## src/rtl/line_xfer_ctl.sv

```systemverilog
// Cache-line transfer engine: one 16-byte line read/write to four 32-bit bus beats.
// Optional statistics counters are built when LINE_XFER_STATS_EN is defined.
module line_xfer_ctl #(
   parameter int LINE_WORDS = 4
) (
   input  logic         clk_core,
   input  logic         reset_n,
   input  logic         req_valid,
   output logic         req_ready,
   input  logic         req_write,
   input  logic [27:4]  req_addr,
   input  logic [127:0] req_wdata,
   input  logic [15:0]  req_wmask,
   output logic         resp_valid,
   input  logic         resp_ready,
   output logic [127:0] resp_rdata,
   output logic         resp_error,
   output logic         bus_cvalid,
   input  logic         bus_cready,
   output logic         bus_cmd,
   output logic [27:2]  bus_addr,
   output logic         bus_wvalid,
   input  logic         bus_wready,
   output logic         bus_wlast,
   output logic [31:0]  bus_wdata,
   output logic [3:0]   bus_wmask,
   input  logic         bus_rvalid,
   output logic         bus_rready,
   input  logic         bus_rlast,
   input  logic [31:0]  bus_rdata,
   input  logic         bus_error,
   output logic [31:0]  stat_reads,
   output logic [31:0]  stat_writes,
   output logic [31:0]  stat_busy
);

   localparam logic [2:0] LAST = 3'(LINE_WORDS - 1);
   localparam logic [2:0] FULL = 3'(LINE_WORDS);

   typedef enum logic [2:0] {
      S_IDLE,
      S_RCMD,
      S_RDATA,
      S_WXFER,
      S_RESP
   } state_t;

   state_t         r_state;
   state_t         w_next;
   logic [27:4]    r_addr;
   logic [127:0]   r_wdata;
   logic [15:0]    r_wmask;
   logic [127:0]   r_buf;
   logic           r_err;
   logic [2:0]     r_beat;
   logic           r_cmd_done;
   logic [1:0]     w_widx;
   logic           w_cmd_ok;
   logic           w_dat_ok;

   always_comb begin
      w_next     = r_state;
      req_ready  = 1'b0;
      bus_cvalid = 1'b0;
      bus_cmd    = 1'b0;
      bus_wvalid = 1'b0;
      bus_rready = 1'b0;
      resp_valid = 1'b0;
      w_cmd_ok   = 1'b0;
      w_dat_ok   = 1'b0;
      unique case (r_state)
         S_IDLE: begin
            req_ready = 1'b1;
            if (req_valid)
               w_next = req_write ? S_WXFER : S_RCMD;
         end
         S_RCMD: begin
            bus_cvalid = 1'b1;
            bus_cmd    = 1'b1;
            if (bus_cready)
               w_next = S_RDATA;
         end
         S_RDATA: begin
            bus_rready = 1'b1;
            if (bus_rvalid && (bus_rlast || r_beat == LAST))
               w_next = S_RESP;
         end
         S_WXFER: begin
            bus_cvalid = !r_cmd_done;
            bus_wvalid = (r_beat != FULL);
            // command and data may both finish in this same cycle
            w_cmd_ok = r_cmd_done || bus_cready;
            w_dat_ok = (r_beat == FULL) ||
                       (r_beat == LAST && bus_wready);
            if (w_cmd_ok && w_dat_ok)
               w_next = S_RESP;
         end
         S_RESP: begin
            resp_valid = 1'b1;
            if (resp_ready)
               w_next = S_IDLE;
         end
         default: w_next = S_IDLE;
      endcase
   end

   assign w_widx     = r_beat[1:0];
   assign bus_addr   = {r_addr, 2'b00};
   assign bus_wdata  = bus_wvalid ? r_wdata[{w_widx, 5'b0} +: 32] : '0;
   assign bus_wmask  = bus_wvalid ? r_wmask[{w_widx, 2'b0} +: 4] : '0;
   assign bus_wlast  = bus_wvalid && (r_beat == LAST);
   assign resp_rdata = resp_valid ? r_buf : '0;
   assign resp_error = resp_valid && r_err;

   always_ff @(posedge clk_core or negedge reset_n) begin
      if (!reset_n) begin
         r_state    <= S_IDLE;
         r_addr     <= '0;
         r_wdata    <= '0;
         r_wmask    <= '0;
         r_buf      <= '0;
         r_err      <= 1'b0;
         r_beat     <= '0;
         r_cmd_done <= 1'b0;
      end else begin
         r_state <= w_next;
         if (r_state == S_IDLE) begin
            if (req_valid) begin
               r_addr     <= req_addr;
               r_wdata    <= req_wdata;
               r_wmask    <= req_wmask;
               r_buf      <= '0;
               r_err      <= 1'b0;
               r_beat     <= '0;
               r_cmd_done <= 1'b0;
            end
         end else begin
            if (bus_error)
               r_err <= 1'b1;
            if (r_state == S_RDATA && bus_rvalid) begin
               r_buf[{w_widx, 5'b0} +: 32] <= bus_rdata;
               r_beat <= r_beat + 3'd1;
               // short burst, or a full burst missing its last flag
               if (bus_rlast != (r_beat == LAST))
                  r_err <= 1'b1;
            end
            if (r_state == S_WXFER) begin
               if (bus_cvalid && bus_cready)
                  r_cmd_done <= 1'b1;
               if (bus_wvalid && bus_wready)
                  r_beat <= r_beat + 3'd1;
            end
         end
      end
   end

`ifdef LINE_XFER_STATS_EN
   logic [31:0] r_st_rd;
   logic [31:0] r_st_wr;
   logic [31:0] r_st_busy;
   logic        r_is_wr;

   always_ff @(posedge clk_core or negedge reset_n) begin
      if (!reset_n) begin
         r_st_rd   <= '0;
         r_st_wr   <= '0;
         r_st_busy <= '0;
         r_is_wr   <= 1'b0;
      end else begin
         if (r_state == S_IDLE && req_valid)
            r_is_wr <= req_write;
         if (r_state != S_IDLE)
            r_st_busy <= r_st_busy + 32'd1;
         if (resp_valid && resp_ready) begin
            if (r_is_wr)
               r_st_wr <= r_st_wr + 32'd1;
            else
               r_st_rd <= r_st_rd + 32'd1;
         end
      end
   end

   assign stat_reads  = r_st_rd;
   assign stat_writes = r_st_wr;
   assign stat_busy   = r_st_busy;
`else
   assign stat_reads  = '0;
   assign stat_writes = '0;
   assign stat_busy   = '0;
`endif

endmodule
```

## config.mk

```make
export PLATFORM = asap7
export DESIGN_NAME = line_xfer_ctl
export DESIGN_NICKNAME = d
export VERILOG_FILES = /design/src/rtl/line_xfer_ctl.sv
export SDC_FILE = /design/constraint.sdc
export NUM_CORES = 1
export LEC_CHECK = 0
export BUFFER_PORTS_ARGS = -buffer_cell BUFx2_ASAP7_75t_R
export CORE_MARGIN = 0.75
export CORE_UTILIZATION = 58
export CORNER = WC
export DETAILED_ROUTE_END_ITERATION = 10
export PLACE_DENSITY_LB_ADDON = 0.2
export SKIP_LAST_GASP = 1
export SLEW_MARGIN = 20
export SYNTH_ARGS = -nofsm -noshare
export SYNTH_HDL_FRONTEND = slang
export SYNTH_SLANG_ARGS = --single-unit
```

## constraint.sdc

```tcl
# times in ps, capacitances in fF
create_clock -name clk_core -period 689 [get_ports clk_core]
set_clock_uncertainty 20 [all_clocks]
set_input_delay 137.8 -clock clk_core [delete_from_list [all_inputs] [get_ports clk_core]]
set_output_delay 137.8 -clock clk_core [all_outputs]
set_load 0.5 [all_outputs]
```

==> impl_metrics.py, run 1 <==
metrics = {
    "logic_synthesis": {
        "ys_top_cells_by_area": "DFFASRHQNx1 50%, NOR2x1 11%, BUFx2 8.4%",
        "syn_area_per_cell_sq_um": 0.137,
        "synth.ff_latch_count": 304,
        "synth_ff_type": "DFFASRHQNx1",
        "synth_area_sq_um": 231,
        "synth_cells": 1690,
        "synth_cell_types": 31,
        "yosys.cell_count.top_type": "DFFASRHQNx1",
        "yosys_warnings": 1,
        "synth_commonest_cells": "304 x DFFASRHQNx1, 301 x NOR2x1, 268 x BUFx2, 231 x INVx1, 164 x AO21x1",
        "ys_async_sr_fraction_pct": 100,
        "netlist.area_leader.share_pct": 49.8,
        "yosysSeqAreaShare_pct": 49.8,
        "yosysTopAreaCell": "DFFASRHQNx1",
    },
    "floorplanning": {
        "dieArea_sq_um": 461,
        "num_rows": 73,
        "ios": 504,
        "coreArea_sq_um": 393,
        "die_h_microns": 21.5,
        "die_w_microns": 21.5,
        "start_util_pct": 58.9,
    },
    "sta": {
        "drv_slew": 0,
        "fin_crit_sh_pct": 97.4,
        "tightestPinTransition_ps": 254,
        "setup_viol": 0,
        "rsz0062_at_grt": "yes",
        "hold_viol_final": 0,
        "finalWorstSetupSlack_ps": 17.8,
        "period_minus_slack_ps": 671,
        "fmax_mhz": 1490,
        "max_slew_margin_pct": 20.6,
    },
    "finish": {
        "drive_gt1_share_pct": 33.5,
        "diodes": 0,
        "final_util_pct": 72.6,
        "final_nets": 2641,
        "area_growth_pct": 23.3,
    },
    "worst_setup_path": {
        "rr_worst_depth": 9,
        "r2r-start": "r_state[2]",
        "required_ps": 531,
        "worstReg2RegEnd": "r_wdata[115]",
        "cp_data_arrival_time_ps": 513,
        "cpPeakStageDelay_ps": 93,
        "cpMaxStageDelayCell": "DFFASRHQNx1",
        "timing.critical_path.from_type": "flop",
        "path_max_fanout": 53,
        "path_cells": "INVx2 > OR3x2 > BUFx12 > NOR2x1 > BUFx2",
        "worstSetupPathType": "reg2out",
        "r2r_slack_ps": 103,
        "cp-end-kind": "output pin",
    },
    "clock_network": {
        "htree_levels": 2,
        "clock_path_buffers": 3,
        "clock_latency_ps": 145,
        "numCtsBuffers": 38,
        "root_buffer": "BUFx4",
        "cts.sinks": 304,
        "cts_tree": "done",
        "clk_pin_slew_ps": 22,
    },
    "detailed_routing": {
        "ant_nets": 0,
        "firstDrtPassIters": 6,
        "num_vias": 17511,
        "wl_m3_microns": 2570,
        "wl_m4_microns": 872,
        "drt_iter0_drc": 629,
        "m2_length_microns": 1680,
        "wirelength_microns": 5440,
        "vias_per_cell": 6.73,
        "drc": 0,
        "post_drt_wl_per_cell_microns": 2.09,
    },
    "place": {
        "pre_cts_ws_ps": 89.0,
        "gp_congestion": 0.605,
        "dp_hpwl_microns": 3740,
        "portBuffers": 405,
    },
    "power": {
        "p_leak_nw": 2790,
        "ir_drop_mv": 2.77,
        "power_density_nw_per_um2": 6390,
    },
    "grt": {
        "grt_usage_pct": 13.7,
        "grt-ovfl-total": 0,
        "grt_pass1_vias": 16073,
        "grt_max_degree": 98,
        "grt_pass1_wl_microns": 8200,
    },
    "worst_hold_path": {
        "min_to": "r_state[2]",
        "min_from": "resp_ready",
        "whs_path_depth": 3,
        "hold_class": "in2reg",
    },
    "status": {
        "status": "finished, final reports clean",
    },
    "job": {
        "cap_violations": 0,
    },
}
where the power goes:
| group | switching [W] | internal [W] |
|---|---|---|
| Clock | 0.000142 | 0.000209 |
| Sequential | 0.000131 | 0.000599 |
| Combinational | 0.000380 | 0.000359 |
placed cells by master, fill, tap and decap left out, types with 3 or more instances in the layout:
master / n
BUFx5: 3
BUFx6f: 8
OR4x1: 4
NOR2x1: 301
AO32x1: 97
BUFx4: 7
AND3x1: 11
BUFx8: 48
BUFx2: 603
TIEHIx1: 304
OA211x2: 74
TIELOx1: 98
INVx1: 229
AO21x2: 13
AND2x2: 4
AO21x1: 164
OAI21x1: 3
BUFx3: 5
AO22x1: 32
OA21x2: 37
DFFASRHQNx1: 304
NAND2x1: 79
OR2x2: 3
critical path: cells and delay by family, from the launching register on:
kind	cells	cell delay, ps
buffers and inverters	3	125
AND/OR/NAND/NOR	2	106
flip-flops	1	93
final cells by class:
type,instances,area [sq um]
flip-flops and latches,304,115
fillers,1963,107
multi-input cells,835,80.9
repair buffers,617,46.9
tie cells,402,17.6
inverters,233,10.6
clock buffers,63,9.80
well taps,146,4.26
clock inverters,1,0.102
what timing repair did:
action                                  CTS  global route
endpoints found under the setup margin  163           151
endpoints found under the hold margin   181            45
hold buffers                            137            36
gates resized for setup                  14            12
pin swaps                                 1             0
setup buffers                             4             1
logic make-up (layout without fill, tap and decap cells):
logic type	Yosys count	in the layout	share of synthesized area [%]
other cells	2	402	0.0378
buf+inv	549	914	15.3
flops	304	304	49.8
compound gates	424	424	19.2
simple gates	411	411	15.7
flip-flops by register name (all words and copies together) (netlist names):
signal      flops
r_err           1
r_addr         24
r_wmask        16
r_beat          3
r_state         3
r_cmd_done      1
r_wdata       128
r_buf         128
worst max path at each step:
stage	from	endpoint	slack, ps
detailed placement	r_state[0]	bus_wdata[30]	89
global placement	r_state[0]	bus_wmask[0]	97
global route	r_beat[1]	bus_wmask[2]	-3
finish	r_state[0]	resp_rdata[56]	18
CTS	r_state[1]	resp_rdata[56]	-1
floorplan	r_state[0]	resp_rdata[100]	168
routing by layer:
layer / up-vias / track usage (%) / share of wire, %
M1: 6372 / - / -
M2: 9080 / 31.4 / 31
M3: 1701 / 26.4 / 47
M4: 354 / 5.62 / 16
M5: 4 / 4.60 / 5.6
M6: 0 / 0 / 0
M7: - / 0 / 0
stage by stage:
stage	instance area, sq um	hold WS (ps)	TNS [ps]	total power, W	instances
2_1_floorplan	249	64.7	0	0.00137	2090
3_3_place_gp	261	76.4	0	0.00143	2358
3_5_place_dp	261	76.7	0	0.00144	2358
4_1_cts	282	0.0361	-1.35	0.00181	2563
5_1_grt	285	0.254	-4.80	0.00189	2601
6_report	285	12.1	0	0.00182	2601
(Power assumes the default switching activity.)
==> run 2: changes to the inputs <==
--- a/config.mk
+++ b/config.mk
@@ -6,8 +6,10 @@
 export NUM_CORES = 1
 export LEC_CHECK = 0
 export BUFFER_PORTS_ARGS = -buffer_cell BUFx2_ASAP7_75t_R
+export CELL_PAD_IN_SITES_DETAIL_PLACEMENT = 0
+export CELL_PAD_IN_SITES_GLOBAL_PLACEMENT = 1
 export CORE_MARGIN = 0.75
-export CORE_UTILIZATION = 58
+export CORE_UTILIZATION = 42
 export CORNER = WC
 export DETAILED_ROUTE_END_ITERATION = 10
 export PLACE_DENSITY_LB_ADDON = 0.2
==> constraint.sdc (replaced) <==
# times in ps, capacitances in fF
create_clock -name clk_core -period 660 [get_ports clk_core]
set_clock_uncertainty 20 [all_clocks]
set_input_delay 33 -clock clk_core [delete_from_list [all_inputs] [get_ports clk_core]]
set_output_delay 33 -clock clk_core [all_outputs]
set_load 0.5 [all_outputs]
==> run 2 against run 1 <==
Against the previous run: non-clock buffer count rose by 648; worst setup slack improved by 5.4 ps; critical path depth increased by 1; sequential cell count unchanged; power increased by 13%; sequential power rose by 4.1%; cell area is 16% higher; largest power group unchanged; core utilization down 12 points; die area grew 35%; count of clock-buffer cells in the layout down 35; combinational power increased by 31%; sequential share of layout area is 5.5 points lower.
==> impl_metrics.py, run 2 (same netlist as run 1, synthesis figures left out) <==
metrics = {
    "floorplanning": {
        "ios": 504,
        "dieArea_sq_um": 624,
        "num_rows": 86,
        "die_w_microns": 25.0,
        "start_util_pct": 42.5,
        "die_h_microns": 25.0,
        "coreArea_sq_um": 544,
    },
    "sta": {
        "hold_viol_final": 0,
        "fmax_mhz": 1570,
        "fin_crit_sh_pct": 96.5,
        "holdWs_ps": 3.32,
        "drv_slew": 0,
        "setup_viol": 0,
        "fin_setup_tns_ps": 0,
        "rsz0062_at_grt": "no",
        "period_minus_slack_ps": 637,
        "max_slew_margin_pct": 31.0,
        "tightestPinTransition_ps": 221,
    },
    "detailed_routing": {
        "drt_iter0_drc": 394,
        "ant_nets": 0,
        "firstDrtPassIters": 4,
        "num_vias": 20096,
        "vias_per_cell": 6.19,
        "drc": 0,
        "wirelength_microns": 6320,
        "post_drt_wl_per_cell_microns": 1.95,
    },
    "finish": {
        "fin_cells": 3244,
        "final_nets": 3270,
        "final_cell_mix": "1,240 x BUFx2, 304 x DFFASRHQNx1, 304 x TIEHIx1, 301 x NOR2x1, 229 x INVx1",
        "n_fill_cell": 2796,
        "final_common_cell": "BUFx2",
        "largestRegisters": "r_buf (128), r_wdata (128), r_addr (24)",
        "drive_gt1_share_pct": 46.8,
        "area_growth_pct": 42.7,
        "diodes": 0,
    },
    "power": {
        "swShare_pct": 35.2,
        "p_leak_nw": 3420,
        "intPower_w": 0.00134,
        "power.share.combinational_pct": 46.9,
        "power_density_nw_per_um2": 6260,
        "pwr-share-seq_pct": 36.8,
        "clkPwrFrac_pct": 16.3,
        "ir_drop_mv": 2.53,
        "power.switching_w": 0.000727,
    },
    "clock_network": {
        "cts_tree": "done",
        "cts.sinks": 304,
        "clock_path_buffers": 3,
        "numCtsBuffers": 19,
        "htree_levels": 1,
        "clk_pin_slew_ps": 25,
        "root_buffer": "BUFx8",
        "clock_latency_ps": 125,
    },
    "place": {
        "dp_hpwl_microns": 3950,
        "post-place-cells": 2388,
        "portBuffers": 405,
        "gp_congestion": 0.563,
    },
    "worst_setup_path": {
        "required_ps": 607,
        "path_max_fanout": 74,
        "cp-end-kind": "output pin",
        "timing.critical_path.from_type": "flop",
        "cp_data_arrival_time_ps": 584,
        "cp-startpoint": "r_beat[1]",
        "r2r-start": "r_state[1]",
        "worstSetupPathType": "reg2out",
    },
    "grt": {
        "grt_pass1_wl_microns": 8940,
        "grt_pass1_vias": 17604,
        "grt-ovfl-total": 0,
        "grt_usage_pct": 11.0,
        "grt_max_degree": 98,
    },
    "status": {
        "status": "finished, final reports clean",
    },
    "worst_hold_path": {
        "min_from": "req_wdata[93]",
        "hold_class": "in2reg",
    },
    "job": {
        "cap_violations": 0,
    },
}
[run 2: cell types whose count changed in the layout (fill, tap and decap cells not counted), moves of 2 or more]
cell and delta:
BUFx5 +4, BUFx3 +2, INVx4 +2, BUFx4 -7
BUFx8 -38, BUFx2 +637, BUFx10 +2, BUFx16f +15
[run 2: power by group through the flow]
stage / clock network, W / logic (W) / registers [W]
CTS: 0.000340 / 0.000905 / 0.000761
floorplan: 0 / 0.000688 / 0.000747
global route: 0.000353 / 0.00102 / 0.000773
global placement: 0 / 0.000736 / 0.000765
finish: 0.000336 / 0.000969 / 0.000761
detailed placement: 0 / 0.000741 / 0.000767
[run 2: worst paths after layout]
kind / end / slack [ps] / cells past startpoint
max in group asynchronous: r_wdata[16] / 512 / 5
max: bus_wdata[13] / 23 / 6
min in group asynchronous: r_buf[11] / 7 / 5
min reg2reg: r_buf[70] / 87 / 2
max reg2reg: r_wdata[82] / 91 / 8
min: r_wdata[93] / 3 / 5
[run 2: timing repair]
| item | in CTS | in global routing |
|---|---|---|
| endpoints found under the setup margin | 0 | 46 |
| endpoints found under the hold margin | 367 | 300 |
| setup buffers | 0 | 3 |
| hold buffers | 487 | 333 |
[run 2: worst max-delay path: stages, from the launching register on]
cell	delay, ps
DFFASRHQNx1	92
BUFx3	69
BUFx6f	93
NAND2x1	30
OA211x2	64
OA21x2	41
BUFx2	30
[run 2: metal layers]
metal  vias up  wire (microns)  track usage (%)
M3        1439            3120             22.0
M1        7618               -                -
M4         316             739             3.41
M6           0               0                0
M2       10723            2190             25.9
M7           -               0                0
M5           0             269             2.82
[run 2: layout make-up]
class | count | area, sq um | area share [%]
tie cells | 402 | 17.6 | 5.32
clock inverters | 5 | 0.452 | 0.137
clock buffers | 28 | 7.35 | 2.23
repair buffers | 1265 | 93.5 | 28.3
inverters | 233 | 10.3 | 3.12
well taps | 172 | 5.02 | 1.52
multi-input cells | 835 | 80.8 | 24.5
flip-flops and latches | 304 | 115 | 34.9
[run 2: stage by stage]
step / instance area (sq um) / util, % / setup WS [ps] / total power, W
global route: 330 / 60.7 / 6.57 / 0.00215
detailed placement: 262 / 48.2 / 142 / 0.00151
floorplan: 249 / - / 237 / 0.00143
global placement: 262 / 48.2 / 145 / 0.00150
finish: 330 / 60.7 / 23.1 / 0.00207
CTS: 306 / 56.2 / 9.10 / 0.00201
==> run 3: changes to the inputs <==
--- a/config.mk
+++ b/config.mk
@@ -8,10 +8,12 @@
 export BUFFER_PORTS_ARGS = -buffer_cell BUFx2_ASAP7_75t_R
 export CELL_PAD_IN_SITES_DETAIL_PLACEMENT = 0
 export CELL_PAD_IN_SITES_GLOBAL_PLACEMENT = 1
+export CORE_ASPECT_RATIO = 0.8
 export CORE_MARGIN = 0.75
 export CORE_UTILIZATION = 42
 export CORNER = WC
 export DETAILED_ROUTE_END_ITERATION = 10
+export MAX_ROUTING_LAYER = M5
 export PLACE_DENSITY_LB_ADDON = 0.2
 export SKIP_LAST_GASP = 1
 export SLEW_MARGIN = 20
==> run 3 against run 2 <==
Against the previous run: worst hold slack got worse by 2.1 ps; combinational power rose by 1%; clock power barely moved; sequential share of layout area fell by 0.15 points; non-clock buffer count rose by 6; fmax rose by 0.36%; worst setup slack improved by 2.3 ps; critical path depth rose by 1; sequential power barely moved; sequential cell count did not move; cell area rose by 0.43%; highest routed layer unchanged.
==> impl_metrics.py, run 3 (same netlist as run 1, synthesis figures left out) <==
metrics = {
    "grt": {
        "grt_pass1_vias": 17543,
        "grt-ovfl-total": 0,
        "grt_usage_pct": 14.5,
        "grt_max_degree": 93,
        "grt_pass1_wl_microns": 9070,
    },
    "floorplanning": {
        "ios": 504,
        "start_util_pct": 42.5,
        "die_h_microns": 22.5,
        "dieArea_sq_um": 624,
        "coreArea_sq_um": 544,
        "num_rows": 77,
        "die_w_microns": 27.7,
    },
    "finish": {
        "diodes": 0,
        "area_growth_pct": 43.3,
        "largestRegisters": "r_buf (128), r_wdata (128), r_addr (24)",
        "final_common_cell": "BUFx2",
        "drive_gt1_share_pct": 46.9,
        "final_nets": 3276,
        "final_cell_mix": "1,247 x BUFx2, 304 x DFFASRHQNx1, 304 x TIEHIx1, 301 x NOR2x1, 229 x INVx1",
        "final_cell_area_sq_um": 332,
    },
    "clock_network": {
        "numCtsBuffers": 19,
        "clock_path_buffers": 3,
        "root_buffer": "BUFx8",
        "clock_latency_ps": 129,
        "cts_tree": "done",
        "htree_levels": 1,
        "cts.sinks": 304,
        "clk_pin_slew_ps": 23,
    },
    "detailed_routing": {
        "wl_m4_microns": 705,
        "drt_iter0_drc": 567,
        "wl_m3_microns": 3130,
        "drc": 0,
        "m2_length_microns": 2250,
        "vias_per_cell": 6.18,
        "num_vias": 20220,
        "ant_nets": 0,
        "wirelength_microns": 6460,
        "firstDrtPassIters": 4,
        "post_drt_wl_per_cell_microns": 1.98,
    },
    "worst_setup_path": {
        "cp-end-kind": "output pin",
        "path_max_fanout": 43,
        "r2r-start": "r_state[2]",
        "cp-endpoint": "bus_wdata[19]",
        "r2r_slack_ps": 77,
        "cp_data_arrival_time_ps": 582,
        "worstReg2RegEnd": "r_wdata[74]",
        "rr_worst_depth": 8,
        "worstSetupPathType": "reg2out",
        "timing.critical_path.from_type": "flop",
        "required_ps": 607,
        "cp-startpoint": "r_beat[1]",
    },
    "worst_hold_path": {
        "hold_class": "in2async",
    },
    "power": {
        "power.share.combinational_pct": 47.2,
        "pwr-share-seq_pct": 36.7,
        "ir_drop_mv": 2.51,
        "power_w": 0.00208,
        "clkPwrFrac_pct": 16.1,
        "swShare_pct": 35.5,
        "p_leak_nw": 3430,
        "intPower_w": 0.00134,
        "power.switching_w": 0.000738,
        "power_density_nw_per_um2": 6260,
    },
    "job": {
        "cap_violations": 0,
    },
    "sta": {
        "fin_crit_sh_pct": 96.2,
        "max_slew_margin_pct": 27.7,
        "finalWorstSetupSlack_ps": 25.4,
        "fmax_mhz": 1580,
        "drv_slew": 0,
        "setup_viol": 0,
        "holdWs_ps": 1.27,
        "fin_setup_tns_ps": 0,
        "period_minus_slack_ps": 635,
        "tightestPinTransition_ps": 231,
        "rsz0062_at_grt": "no",
        "hold_viol_final": 0,
    },
    "place": {
        "dp_hpwl_microns": 3990,
        "pre_cts_ws_ps": 106,
        "gp_congestion": 0.616,
        "dpl_cell_area_sq_um": 263,
        "portBuffers": 405,
    },
    "status": {
        "status": "finished, final reports clean",
    },
}
run 3: timing repair:
| action | in CTS | in global routing |
|---|---|---|
| pin swaps | 0 | 0 |
| hold endpoints to repair | 368 | 301 |
| setup buffers | 0 | 3 |
| endpoints found under the setup margin | 89 | 25 |
| hold buffers | 489 | 338 |
run 3: how the worst min path moves through the flow:
stage	start	endpoint	slack (ps)	depth (start not counted)
global placement	reset_n	r_addr[11]	41	1
finish	reset_n	r_addr[11]	1	5
floorplan	reset_n	r_addr[10]	-15	0
global route	bus_rdata[16]	r_buf[80]	0.2	5
CTS	req_wdata[91]	r_wdata[91]	-84	2
detailed placement	reset_n	r_addr[11]	40	1
run 3: power groups by stage:
stage / Sequential, W / Clock [W] / Combinational (W)
final: 0.000763 / 0.000334 / 0.000980
after global routing: 0.000774 / 0.000350 / 0.00103
after CTS: 0.000762 / 0.000338 / 0.000903
after detailed placement: 0.000767 / 0 / 0.000739
after global placement: 0.000767 / 0 / 0.000733
after floorplan: 0.000747 / 0 / 0.000688
run 3: per-stage QoR:
step,util (%),instances
2_1_floorplan,-,2090
3_3_place_gp,48.3,2406
3_5_place_dp,48.3,2406
4_1_cts,56.2,2927
5_1_grt,60.9,3270
6_report,60.9,3270
run 3: per-layer routing:
layer / GRT usage (%) / vias up / share of wire [%]
M1: - / 7629 / -
M2: 26.4 / 10737 / 35
M3: 21.4 / 1489 / 48
M4: 3.16 / 365 / 11
M5: 4.03 / 0 / 5.8
M6: - / 0 / 0
M7: - / - / 0
run 3: worst max-delay path, cell delays in order (launching register included):
cell and delay (ps):
DFFASRHQNx1 128, BUFx6f 57, BUFx16f 45, BUFx16f 49
NAND2x1 22, OA211x2 58, OA21x2 39, BUFx2 28
run 3: area by class of cell:
class                   instances  area, sq um
flip-flops and latches        304          115
tie cells                     402         17.6
inverters                     233         10.3
clock inverters                 3        0.408
clock buffers                  29         7.22
multi-input cells             835         80.8
well taps                     193         5.63
repair buffers               1271         94.4
fillers                      2829          213
